===== src/rtl/vga_timing_ctrl.sv =====
// rtl/vga_timing_ctrl.sv - VGA raster timing controller with pixel fetch and two-stage output pipeline
//
// Ports:
//   CLK          pixel clock
//   RST_N        asynchronous active-low reset
//   ENABLE       run request; dropping it lets the current frame finish
//   PIX_RGB[2:0] pixel data from the source, valid the cycle after PIX_REQ
//   PIX_REQ      pixel fetch strobe (stage 1)
//   PIX_X[9:0]   column of the requested pixel, 0 when PIX_REQ=0
//   PIX_Y[9:0]   row of the requested pixel, 0 when PIX_REQ=0
//   FRAME_START  one-cycle pulse alongside the request for pixel (0,0)
//   HSYNC/VSYNC  sync outputs, aligned with DE, active level HS_POL/VS_POL
//   DE           display enable (stage 2)
//   RGB[2:0]     video out, forced to 0 whenever DE=0
//   BUSY         high while a frame is being scanned (RUN or DRAIN)

module vga_timing_ctrl #(
    parameter int   H_ACTIVE = 640,
    parameter int   H_FP     = 16,
    parameter int   H_SYNC   = 96,
    parameter int   H_BP     = 48,
    parameter int   V_ACTIVE = 480,
    parameter int   V_FP     = 10,
    parameter int   V_SYNC   = 2,
    parameter int   V_BP     = 33,
    parameter logic HS_POL   = 1'b0,
    parameter logic VS_POL   = 1'b0
) (
    input  logic       CLK,
    input  logic       RST_N,
    input  logic       ENABLE,
    input  logic [2:0] PIX_RGB,
    output logic       PIX_REQ,
    output logic [9:0] PIX_X,
    output logic [9:0] PIX_Y,
    output logic       FRAME_START,
    output logic       HSYNC,
    output logic       VSYNC,
    output logic       DE,
    output logic [2:0] RGB,
    output logic       BUSY
);

    localparam int H_TOTAL = H_ACTIVE + H_FP + H_SYNC + H_BP;
    localparam int V_TOTAL = V_ACTIVE + V_FP + V_SYNC + V_BP;

    localparam logic [9:0] H_LAST = 10'(H_TOTAL - 1);
    localparam logic [9:0] V_LAST = 10'(V_TOTAL - 1);

    // Region bounds are 11 bits wide so an end bound of exactly 1024 still compares correctly.
    localparam logic [10:0] H_ACT    = 11'(H_ACTIVE);
    localparam logic [10:0] V_ACT    = 11'(V_ACTIVE);
    localparam logic [10:0] HS_BEGIN = 11'(H_ACTIVE + H_FP);
    localparam logic [10:0] HS_END   = 11'(H_ACTIVE + H_FP + H_SYNC);
    localparam logic [10:0] VS_BEGIN = 11'(V_ACTIVE + V_FP);
    localparam logic [10:0] VS_END   = 11'(V_ACTIVE + V_FP + V_SYNC);

    typedef enum logic [1:0] {
        S_IDLE  = 2'd0,
        S_RUN   = 2'd1,
        S_DRAIN = 2'd2
    } state_t;

    state_t     state;
    logic [9:0] h_cnt;
    logic [9:0] v_cnt;

    logic        scanning;
    logic        at_end;
    logic        in_active;
    logic        in_hsync;
    logic        in_vsync;
    logic [10:0] h_ext;
    logic [10:0] v_ext;

    // Stage-1 sync flags and the intermediate stage where PIX_RGB becomes valid.
    // Sync flags are kept active-high internally; polarity is applied at the output.
    logic s1_hs;
    logic s1_vs;
    logic s1p_req;
    logic s1p_hs;
    logic s1p_vs;

    assign h_ext     = {1'b0, h_cnt};
    assign v_ext     = {1'b0, v_cnt};
    assign scanning  = (state != S_IDLE);
    assign at_end    = (h_cnt == H_LAST) && (v_cnt == V_LAST);
    assign in_active = (h_ext < H_ACT) && (v_ext < V_ACT);
    assign in_hsync  = (h_ext >= HS_BEGIN) && (h_ext < HS_END);
    assign in_vsync  = (v_ext >= VS_BEGIN) && (v_ext < VS_END);
    assign BUSY      = scanning;

    // State and raster counters. Counters hold at (0,0) in IDLE, so the first
    // RUN cycle scans (0,0). RUN and DRAIN both advance the counters; DRAIN only
    // differs in that it stops at the frame's last position.
    always_ff @(posedge CLK or negedge RST_N) begin
        if (!RST_N) begin
            state <= S_IDLE;
            h_cnt <= '0;
            v_cnt <= '0;
        end else begin
            case (state)
                S_IDLE: begin
                    h_cnt <= '0;
                    v_cnt <= '0;
                    if (ENABLE) begin
                        state <= S_RUN;
                    end
                end
                S_RUN, S_DRAIN: begin
                    if (h_cnt == H_LAST) begin
                        h_cnt <= '0;
                        v_cnt <= (v_cnt == V_LAST) ? 10'd0 : v_cnt + 10'd1;
                    end else begin
                        h_cnt <= h_cnt + 10'd1;
                    end
                    // A stop request landing on the last position ends the frame
                    // right there instead of draining a whole extra frame.
                    if (ENABLE) begin
                        state <= S_RUN;
                    end else if (at_end) begin
                        state <= S_IDLE;
                    end else begin
                        state <= S_DRAIN;
                    end
                end
                default: begin
                    state <= S_IDLE;
                    h_cnt <= '0;
                    v_cnt <= '0;
                end
            endcase
        end
    end

    // Stage 1: fetch request registered from the counters.
    always_ff @(posedge CLK or negedge RST_N) begin
        if (!RST_N) begin
            PIX_REQ     <= 1'b0;
            PIX_X       <= '0;
            PIX_Y       <= '0;
            FRAME_START <= 1'b0;
            s1_hs       <= 1'b0;
            s1_vs       <= 1'b0;
        end else begin
            PIX_REQ     <= scanning && in_active;
            PIX_X       <= (scanning && in_active) ? h_cnt : 10'd0;
            PIX_Y       <= (scanning && in_active) ? v_cnt : 10'd0;
            FRAME_START <= scanning && (h_cnt == 10'd0) && (v_cnt == 10'd0);
            s1_hs       <= scanning && in_hsync;
            s1_vs       <= scanning && in_vsync;
        end
    end

    // Intermediate stage (source returns PIX_RGB now) and stage 2 outputs.
    // These keep shifting in IDLE so the tail of the last frame flushes out.
    always_ff @(posedge CLK or negedge RST_N) begin
        if (!RST_N) begin
            s1p_req <= 1'b0;
            s1p_hs  <= 1'b0;
            s1p_vs  <= 1'b0;
            DE      <= 1'b0;
            RGB     <= '0;
            HSYNC   <= ~HS_POL;
            VSYNC   <= ~VS_POL;
        end else begin
            s1p_req <= PIX_REQ;
            s1p_hs  <= s1_hs;
            s1p_vs  <= s1_vs;
            DE      <= s1p_req;
            RGB     <= s1p_req ? PIX_RGB : 3'd0;
            HSYNC   <= s1p_hs ? HS_POL : ~HS_POL;
            VSYNC   <= s1p_vs ? VS_POL : ~VS_POL;
        end
    end

endmodule

===== config.mk =====
export PLATFORM = asap7
export DESIGN_NAME = vga_timing_ctrl
export DESIGN_NICKNAME = d
export VERILOG_FILES = /design/src/rtl/vga_timing_ctrl.sv
export SDC_FILE = /design/constraint.sdc
export NUM_CORES = 1
export LEC_CHECK = 0
export BUFFER_PORTS_ARGS = -buffer_cell BUFx2_ASAP7_75t_R
export CORE_MARGIN = 1
export CORE_UTILIZATION = 35
export CORNER = WC
export CTS_CLUSTER_DIAMETER = 40
export DETAILED_ROUTE_END_ITERATION = 8
export HOLD_SLACK_MARGIN = 10.0
export SETUP_SLACK_MARGIN = 50.0
export SYNTH_ARGS = -nofsm -noshare
export SYNTH_HDL_FRONTEND = slang
export SYNTH_SLANG_ARGS = --single-unit

===== constraint.sdc =====
# times in ps, capacitances in fF
create_clock -name CLK -period 540 [get_ports CLK]
set_input_delay 27 -clock CLK [delete_from_list [all_inputs] [get_ports CLK]]
set_output_delay 27 -clock CLK [all_outputs]
set_load 2 [all_outputs]

==> flow_metrics.tcl, run 1 <==
set metrics [dict create \
    core_area_um2 97.1 \
    regArea_um2 20.5 \
    grt_pass1_wl_um 966 \
    cpPeakStageDelay_ps 109 \
    timing.final.ws_setup_ps 71.2 \
    critPathRequiredTime_ps 601 \
    fmax_ghz 2.13 \
    period_share_pct 86.8 \
    drive_gt1_share_pct 31.5 \
    yosys.area.top_type "DFFASRHQNx1" \
    syn_area_um2 35.4 \
    yosys.area.top_type_share_pct 57.8 \
    clkPwrFrac_pct 27.5 \
    fin_crit_ps 469 \
    final_area_um2 43.8 \
    post-cts-setup-buffer-count 0 \
    clock-root-buffer "BUFx2" \
    multi_input_area_um2 11.9 \
    grt_max_degree 31 \
    p_leak_nw 419 \
    overflow 0 \
    syn_inst 223 \
    fin_worst_skew_ps 12.0 \
    hold_viol 0 \
    worstMarginPinSlew_ps 219 \
    ir_worst_vdd_uv 1350 \
    track_usage_pct 5.07 \
    ys_ff_latch 54 \
    cap_violations 0 \
    n_antenna_cell 0 \
    drc 0 \
    wl_m3_um 291 \
    grt_pass1_vias 2074 \
    ys_types 33 \
    initialDrtViolationCount 84 \
    io_buffers 33 \
    clock_sinks 54 \
    p_int_uw 89.2 \
    power_frac_seq_pct 47.1 \
    hold_path.class "in -> async" \
    cts_buffers 5 \
    via_per_inst 5.33 \
    status "finished clean" \
    tns_ps 0 \
    path_class "reg -> reg" \
    p_per_area_mw_per_mm2 3190 \
    clkLatencyLatePin_ps 88 \
    start_util_pct 36.5 \
    drtPass1Iterations 4 \
    fill_cells 509 \
    post_dp_cell_area_um2 41.9 \
    slew_viol_final 0 \
    cp_slowest_cell "OR5x2" \
    pre_cts_slack_ps 50.8 \
    path_cells "OR5x2 -> OR5x1 -> BUFx4f -> OAI21x1 -> AND3x2" \
    gp_congestion 0.539 \
    r2r-start "h_cnt[0]" \
    syn_avg_cell_area_um2 0.159 \
    dp_hpwl_um 406 \
    slew_headroom_pct 31.5 \
    sw_frac_of_total_pct 35.9 \
    synth.yosys.seq_area_share_pct 57.8 \
    htree_levels 2 \
    num_rows 36 \
    ys_top_cells_by_area "DFFASRHQNx1 58%, INVx1 5.3%, AND3x1 4.4%, NOR2x1 3.2%, AND2x2 2.5%" \
    wirelength_um 568 \
    io_pins 35 \
    clk_path_buf_depth 2 \
    startpoint_type "flip-flop" \
    routed-wl-m4_um 32 \
    power_frac_comb_pct 25.4 \
    wl_m2_um 224 \
    clkTransAtPathRegs_ps 75 \
    cts_tree "done" \
    cp.arrival_ps 529 \
    vias 2160 \
    net-switching-power_uw 50.3 \
    rsz0062_at_grt "no" \
    cp-end-kind "flip-flop" \
    die_y_um 12.1 \
    die_w_um 12.1 \
    cp_max_fo 14 \
    rrSetupSlack_ps 71 \
    finalNetCount 338 \
    yosysWarnings 1 \
    routedWlPerCell_um 1.40 \
    timing.rr.end "v_cnt[4]" \
    top_layer "M5" \
    reg2regPathDepth 5 \
    die_area_um2 145 \
    final_antenna_net_count 0 \
    area_growth_pct 23.8 \
    finalSetupViolCount 0 \
]
[sequential cells by signal, summed over array words and instances (netlist names)]
signal,cells
PIX_X,10
h_cnt,10
v_cnt,10
PIX_Y,9
RGB,3
state,2
DE,1
FRAME_START,1
HSYNC,1
PIX_REQ,1
VSYNC,1
s1_hs,1
s1_vs,1
s1p_hs,1
s1p_req,1
s1p_vs,1
[placed cells by master (no fill, tap or decap), drive strengths merged]
| master | count |
|---|---|
| BUF | 67 |
| DFFASRHQN | 54 |
| TIEHI | 54 |
| INV | 45 |
| AND3 | 21 |
| NOR2 | 13 |
| AND2 | 11 |
| OR3 | 10 |
| NAND2 | 6 |
| OAI21 | 6 |
| XOR2 | 5 |
| OR2 | 5 |
| NOR3 | 5 |
| OA21 | 4 |
| AO21 | 4 |
| OR5 | 4 |
| AND5 | 3 |
| OA211 | 3 |
| OR4 | 2 |
| AND4 | 2 |
| AO221 | 2 |
| NAND3 | 2 |
| AOI211 | 1 |
| AOI21 | 1 |
| XNOR2 | 1 |
| AO31 | 1 |
| TIELO | 1 |
[logic make-up (layout without fill, tap and decap cells)]
logic type | count (synthesis) | in the layout | share of synthesized area, %
xor gates and xnor gates | 6 | 6 | 2.72
other | 2 | 55 | 0.247
AOI/OAI and AO/OA | 22 | 22 | 7.45
DFF | 54 | 54 | 57.8
and+or+nand+nor | 84 | 84 | 23.3
buffers and inverters | 55 | 112 | 8.44
[Yosys cell counts (all sizes together)]
library cell,n
NOR2,13
AND3,21
OR3,10
BUF,12
AOI21,1
XNOR2,1
AND2,11
AO21,4
OA21,4
TIELO,1
NAND2,6
DFFASRHQN,54
AO31,1
OR2,5
OR5,4
AND4,2
TIEHI,1
AND5,3
NOR3,5
OR4,2
AO221,2
XOR2,5
INV,43
NAND3,2
AOI211,1
OA211,3
OAI21,6
[timing repair]
action,in CTS,in global routing
gates resized for setup,1,1
hold buffers,18,0
pin swaps,0,1
setup endpoints to repair,6,6
endpoints found under the hold margin,37,0
[stage by stage]
stage | utilization, % | total power [mW] | hold WS [ps] | cells
floorplan | - | 0.0926 | -15.8 | 276
global placement | 43.1 | 0.102 | 58.5 | 379
detailed placement | 43.1 | 0.102 | 59.0 | 379
CTS | 45.1 | 0.141 | 25.9 | 405
global route | 45.2 | 0.147 | 22.5 | 405
finish | 45.2 | 0.140 | 28.3 | 405
[per-layer routing]
layer	GRT usage (%)	vias to the layer above
M7	0	-
M6	0	0
M5	1.74	0
M4	1.57	18
M3	10.4	84
M2	11.0	1186
M1	-	872
[worst max path at each step]
stage                         from  endpoint  slack [ps]  cells after the start
final                     h_cnt[0]  v_cnt[4]          71                      5
after global placement    h_cnt[0]  v_cnt[7]          57                      5
after global routing      h_cnt[1]  v_cnt[4]          57                      5
after detailed placement  h_cnt[1]  v_cnt[7]          51                      5
after CTS                 h_cnt[1]  v_cnt[6]          56                      5
after floorplan           h_cnt[0]  v_cnt[1]          68                      6
[worst max-delay path, delay by kind of cell (launching register included)]
family                 cells  cell delay [ps]
buffers and inverters      1               59
AND/OR/NAND/NOR            3              248
flip-flops                 1              107
AO/OA/AOI/OAI              1               25
[power groups by stage]
| stage | sequential (mW) | clock, mW | combinational, mW |
|---|---|---|---|
| finish | 0.0659 | 0.0385 | 0.0355 |
| global route | 0.0663 | 0.0425 | 0.0377 |
| CTS | 0.0660 | 0.0397 | 0.0357 |
| detailed placement | 0.0680 | 0 | 0.0336 |
| global placement | 0.0679 | 0 | 0.0336 |
| floorplan | 0.0698 | 0 | 0.0228 |
[area by class of cell]
cell class                      instances  share of cell area [%]
Sequential cell                        54                    46.7
Timing Repair Buffer                   61                    10.3
Clock inverter                          2                   0.366
Tap cell                               72                    4.79
Clock buffer                            6                   0.998
Inverter                               43                    4.29
Tie cell                               55                    5.49
Multi-Input combinational cell        112                    27.0
Note: power is estimated with default switching activity, not from simulation.
==> inputs of run 2 (changes only) <==
--- a/config.mk
+++ b/config.mk
@@ -12,6 +12,7 @@
 export CTS_CLUSTER_DIAMETER = 40
 export DETAILED_ROUTE_END_ITERATION = 8
 export HOLD_SLACK_MARGIN = 10.0
+export PLACE_DENSITY = 0.52
 export SETUP_SLACK_MARGIN = 50.0
 export SYNTH_ARGS = -nofsm -noshare
 export SYNTH_HDL_FRONTEND = slang
==> constraint.sdc (replaced) <==
# times in ps, capacitances in fF
create_clock -name CLK -period 535 [get_ports CLK]
set_input_delay 26.75 -clock CLK [delete_from_list [all_inputs] [get_ports CLK]]
set_output_delay 26.75 -clock CLK [all_outputs]
set_load 2 [all_outputs]
==> run 2 against run 1 <==
First-iteration DRC count is 69% lower. Wire length stayed put. Critical path depth stayed put. Sequential power is 1% higher. Utilization is 0.060 points lower. Register-to-register slack worse by 3 ps. Combinational power is 2% higher.
==> flow_metrics.tcl, run 2 (synthesized netlist as in run 1, its figures left out) <==
set metrics [dict create \
    status "finished clean" \
    p_int_uw 95.3 \
    htree_levels 2 \
    grt_pass1_wl_um 939 \
    grt_pass1_vias 1995 \
    drc 0 \
    power_frac_comb_pct 24.3 \
    cp-end-kind "flip-flop" \
    hold_ws_ps 24.5 \
    initialDrtViolationCount 26 \
    mostFrequentLayoutCell "BUFx2" \
    rrSetupSlack_ps 68 \
    cap_violations 0 \
    cpPeakStageDelay_ps 109 \
    clkTransAtPathRegs_ps 78 \
    post_dp_cell_area_um2 41.9 \
    post-cts-setup-buffer-count 0 \
    num_rows 36 \
    slew_headroom_pct 21.0 \
    hold_path_end "state[1]" \
    via_per_inst 5.39 \
    min_from "ENABLE" \
    hold_path.class "in -> reg" \
    ir_worst_vdd_uv 1160 \
    startpoint_type "flip-flop" \
    clk_path_buf_depth 2 \
    cp_slowest_cell "DFFASRHQNx1" \
    path_class "reg -> reg" \
    critPathRequiredTime_ps 594 \
    wirelength_um 568 \
    net-switching-power_uw 52.4 \
    p_leak_nw 419 \
    clkPwrFrac_pct 30.7 \
    slew_viol_final 0 \
    fin_crit_ps 467 \
    top_regs "PIX_X (10), h_cnt (10), v_cnt (10)" \
    drive_gt1_share_pct 30.9 \
    cts_buffers 5 \
    power_frac_seq_pct 45.0 \
    routedWlPerCell_um 1.41 \
    timing.rr.end "v_cnt[3]" \
    tns_ps 0 \
    clock_sinks 54 \
    start_util_pct 36.5 \
    rsz0062_at_grt "no" \
    area_growth_pct 23.7 \
    io_pins 35 \
    finalNetCount 335 \
    cts_tree "done" \
    wl_m3_um 273 \
    die_area_um2 145 \
    die_w_um 12.1 \
    dp_hpwl_um 415 \
    cp.arrival_ps 526 \
    final_antenna_net_count 0 \
    wl_m2_um 239 \
    drtPass1Iterations 2 \
    cts_resized 0 \
    final_cell_mix "61 x BUFx2, 54 x DFFASRHQNx1, 54 x TIEHIx1, 43 x INVx1, 18 x AND3x1" \
    finalSetupViolCount 0 \
    worstMarginPinSlew_ps 253 \
    path_cells "OR5x2 -> OR5x1 -> BUFx6f -> OR4x1 -> NAND3x1" \
    layout.cells.non_filler 402 \
    dp.cells 378 \
    cp_max_fo 18 \
    period_share_pct 87.3 \
    clkLatencyLatePin_ps 88 \
    core_area_um2 97.1 \
    io_buffers 33 \
    clock-root-buffer "BUFx2" \
    die_y_um 12.1 \
    grt_max_degree 38 \
    track_usage_pct 4.96 \
    hold_viol 0 \
    n_antenna_cell 0 \
    r2r-start "h_cnt[0]" \
    p_per_area_mw_per_mm2 3380 \
    whs_path_depth 5 \
    ctsHoldBuffers 16 \
    routed-wl-m4_um 36 \
    overflow 0 \
    gp_congestion 0.520 \
    fmax_ghz 2.14 \
    vias 2168 \
    final_area_um2 43.8 \
    reg2regPathDepth 5 \
    fin_worst_skew_ps 12.1 \
    sw_frac_of_total_pct 35.4 \
]
==> run 2: changes by cell type in the layout (fill, tap and decap cells not counted) <==
cell / delta
BUFx10: +1
BUFx2: -4
BUFx3: +1
BUFx4f: -1
BUFx5: -1
BUFx6f: +1
INVx3: -1
INVx5: +1
==> run 2: cell type report <==
type	count	area [µm²]
clock buffers	6	0.569
clock inverters	2	0.190
inverters	43	1.88
repair buffers	58	4.32
tie cells	55	2.41
fillers	536	53.3
flip-flops and latches	54	20.5
well taps	72	2.10
multi-input cells	112	11.9
==> run 2: through the flow <==
step,power (mW),utilization [%],worst slack [ps]
6_report,0.148,45.1,68.1
3_3_place_gp,0.103,43.1,86.2
5_1_grt,0.155,45.1,54.6
2_1_floorplan,0.0935,-,62.9
4_1_cts,0.150,45.1,68.8
3_5_place_dp,0.103,43.1,81.9
==> run 2: worst max-delay path: cells and delay by family (launching register included) <==
kind	cells	cell delay, ps
simple gates	4	283
flops	1	109
buf+inv	1	44
==> run 2: per-layer routing <==
metal,GRT usage [%],part of all wire (%),vias to the layer above
M1,-,-,866
M6,0,0,0
M2,11.0,42,1203
M7,0,0,-
M3,9.81,48,82
M5,1.74,3.3,0
M4,1.74,6.3,17
==> run 2: worst max-delay path by stage <==
stage,cells after the start,slack (ps),startpoint,end
after detailed placement,5,82,h_cnt[0],v_cnt[3]
after floorplan,6,63,h_cnt[0],v_cnt[1]
final,5,68,h_cnt[0],v_cnt[3]
after CTS,5,69,h_cnt[0],v_cnt[3]
after global placement,5,86,h_cnt[0],v_cnt[3]
after global routing,5,55,h_cnt[0],v_cnt[3]
==> run 2: power groups by stage <==
| stage | registers, mW | clock network, mW | logic, mW |
|---|---|---|---|
| 6_report | 0.0666 | 0.0455 | 0.0361 |
| 5_1_grt | 0.0670 | 0.0493 | 0.0383 |
| 4_1_cts | 0.0666 | 0.0472 | 0.0365 |
| 3_5_place_dp | 0.0686 | 0 | 0.0346 |
| 3_3_place_gp | 0.0686 | 0 | 0.0345 |
| 2_1_floorplan | 0.0705 | 0 | 0.0230 |
==> inputs of run 3 (changes only) <==
--- a/config.mk
+++ b/config.mk
@@ -6,13 +6,15 @@
 export NUM_CORES = 1
 export LEC_CHECK = 0
 export BUFFER_PORTS_ARGS = -buffer_cell BUFx2_ASAP7_75t_R
+export CELL_PAD_IN_SITES_DETAIL_PLACEMENT = 1
+export CELL_PAD_IN_SITES_GLOBAL_PLACEMENT = 2
 export CORE_MARGIN = 1
 export CORE_UTILIZATION = 35
 export CORNER = WC
 export CTS_CLUSTER_DIAMETER = 40
 export DETAILED_ROUTE_END_ITERATION = 8
 export HOLD_SLACK_MARGIN = 10.0
-export PLACE_DENSITY = 0.52
+export PLACE_DENSITY = 0.69
 export SETUP_SLACK_MARGIN = 50.0
 export SYNTH_ARGS = -nofsm -noshare
 export SYNTH_HDL_FRONTEND = slang
==> run 3 against run 2 <==
Fmax up 1.6%. Sequential share of layout area down 0.34 points. Wire length up 10%. First-iteration DRC count up 130%. Largest power group unchanged.
==> flow_metrics.tcl, run 3 (synthesized netlist as in run 1, its figures left out) <==
set metrics [dict create \
    path_cells "OR5x2 -> OR5x1 -> BUFx4f -> OAI21x1 -> AND3x2" \
    core_area_um2 97.1 \
    initialDrtViolationCount 60 \
    worstMarginPinSlew_ps 219 \
    power_uw 146 \
    final_antenna_net_count 0 \
    routedWlPerCell_um 1.54 \
    via_per_inst 5.47 \
    final_cell_mix "68 x BUFx2, 54 x DFFASRHQNx1, 54 x TIEHIx1, 43 x INVx1, 18 x AND3x1" \
    layout.cells.non_filler 407 \
    wirelength_um 625 \
    hold_path.class "in -> reg" \
    cap_violations 0 \
    final_area_um2 44.1 \
    p_per_area_mw_per_mm2 3320 \
    cp_max_fo 14 \
    cp_slowest_cell "OR5x2" \
    critPathRequiredTime_ps 595 \
    drtPass1Iterations 2 \
    reg2regPathDepth 5 \
    path_class "reg -> reg" \
    cpPeakStageDelay_ps 109 \
    mostFrequentLayoutCell "BUFx2" \
    fin_worst_skew_ps 10.4 \
    io_buffers 33 \
    vias 2226 \
    cts_tree "done" \
    rsz0062_at_grt "no" \
    area_growth_pct 24.6 \
    timing.final.ws_setup_ps 75.6 \
    whs_path_depth 5 \
    gp_congestion 0.541 \
    status "finished clean" \
    cp-end-kind "flip-flop" \
    die_w_um 12.1 \
    final_util_pct 45.4 \
    dp.cells 381 \
    grt_pass1_wl_um 1040 \
    htree_levels 2 \
    io_pins 35 \
    startpoint_type "flip-flop" \
    die_area_um2 145 \
    clkTransAtPathRegs_ps 72 \
    finalNetCount 341 \
    clock-root-buffer "BUFx2" \
    num_rows 36 \
    period_share_pct 85.9 \
    post_dp_cell_area_um2 42.0 \
    finalSetupViolCount 0 \
    grt_max_degree 23 \
    min_from "ENABLE" \
    setup.worst_path.start "h_cnt[0]" \
    tns_ps 0 \
    die_y_um 12.1 \
    ir_worst_vdd_uv 1530 \
    drive_gt1_share_pct 31.9 \
    hold_ws_ps 28.7 \
    clk_path_buf_depth 2 \
    dp_hpwl_um 464 \
    fin_crit_ps 459 \
    drc 0 \
    slew_viol_final 0 \
    hold_viol 0 \
    cp.arrival_ps 519 \
    clock_sinks 54 \
    p_leak_nw 425 \
    overflow 0 \
    slew_headroom_pct 31.7 \
    track_usage_pct 5.47 \
    r2r-start "h_cnt[0]" \
    top_regs "PIX_X (10), h_cnt (10), v_cnt (10)" \
    pre_cts_slack_ps 59.3 \
    grt_pass1_vias 2123 \
    start_util_pct 36.5 \
    cts_buffers 5 \
    fmax_ghz 2.18 \
    clkLatencyLatePin_ps 87 \
    n_antenna_cell 0 \
]
==> run 3: cell types whose count changed in the layout (fill, tap and decap cells not counted) <==
cell	delta
BUFx2	+7
BUFx3	-1
BUFx4f	+1
BUFx6f	-1
INVx4	-1
INVx5	-1
INVx6	+1
==> run 3: layout make-up <==
class / instances / area, µm²
fill: 653 / 53.0
sequential: 54 / 20.5
multi-input combinational: 112 / 11.9
timing repair buffer: 64 / 4.71
tie: 55 / 2.41
tap: 72 / 2.10
inverter: 43 / 1.88
clock buffer: 6 / 0.569
clock inverter: 1 / 0.117
==> run 3: path summary, 6_finish.rpt <==
kind	to	slack (ps)
setup / recovery	v_cnt[5]	76
hold / removal	state[1]	29
setup reg to reg	v_cnt[5]	76
hold reg to reg	s1p_hs	58
max in group asynchronous	VSYNC	384
min in group asynchronous	RGB[2]	33
==> run 3: report_power, final <==
group	internal (mW)	leakage, nW	switching (mW)	total (mW)
combinational	0.0152	308	0.0209	0.0365
clock	0.0150	11.1	0.0282	0.0432
sequential	0.0644	105	0.00218	0.0666
==> run 3: routing by layer <==
layer	up-vias	wire length, µm	track usage, %	share of wire, %
M1	877	-	-	-
M2	1252	279	13.5	45
M3	76	300	10.5	48
M4	21	30	1.25	4.8
M5	0	15	1.57	2.4
M6	0	0	0	0
M7	-	0	0	0
==> run 3: critical path, delay by kind of cell (launching register included) <==
kind / cells / cell delay (ps)
AO/OA/AOI/OAI: 1 / 25
buffers and inverters: 1 / 55
flip-flops: 1 / 108
AND/OR/NAND/NOR: 3 / 241
==> run 3: what timing repair did <==
| action | in CTS | in global routing |
|---|---|---|
| resized for setup | 1 | 0 |
| hold buffers | 16 | 0 |
| endpoints found under the setup margin | 3 | 6 |
| endpoints found under the hold margin | 27 | 0 |
| setup buffers | 0 | 3 |
| pin swaps | 0 | 1 |
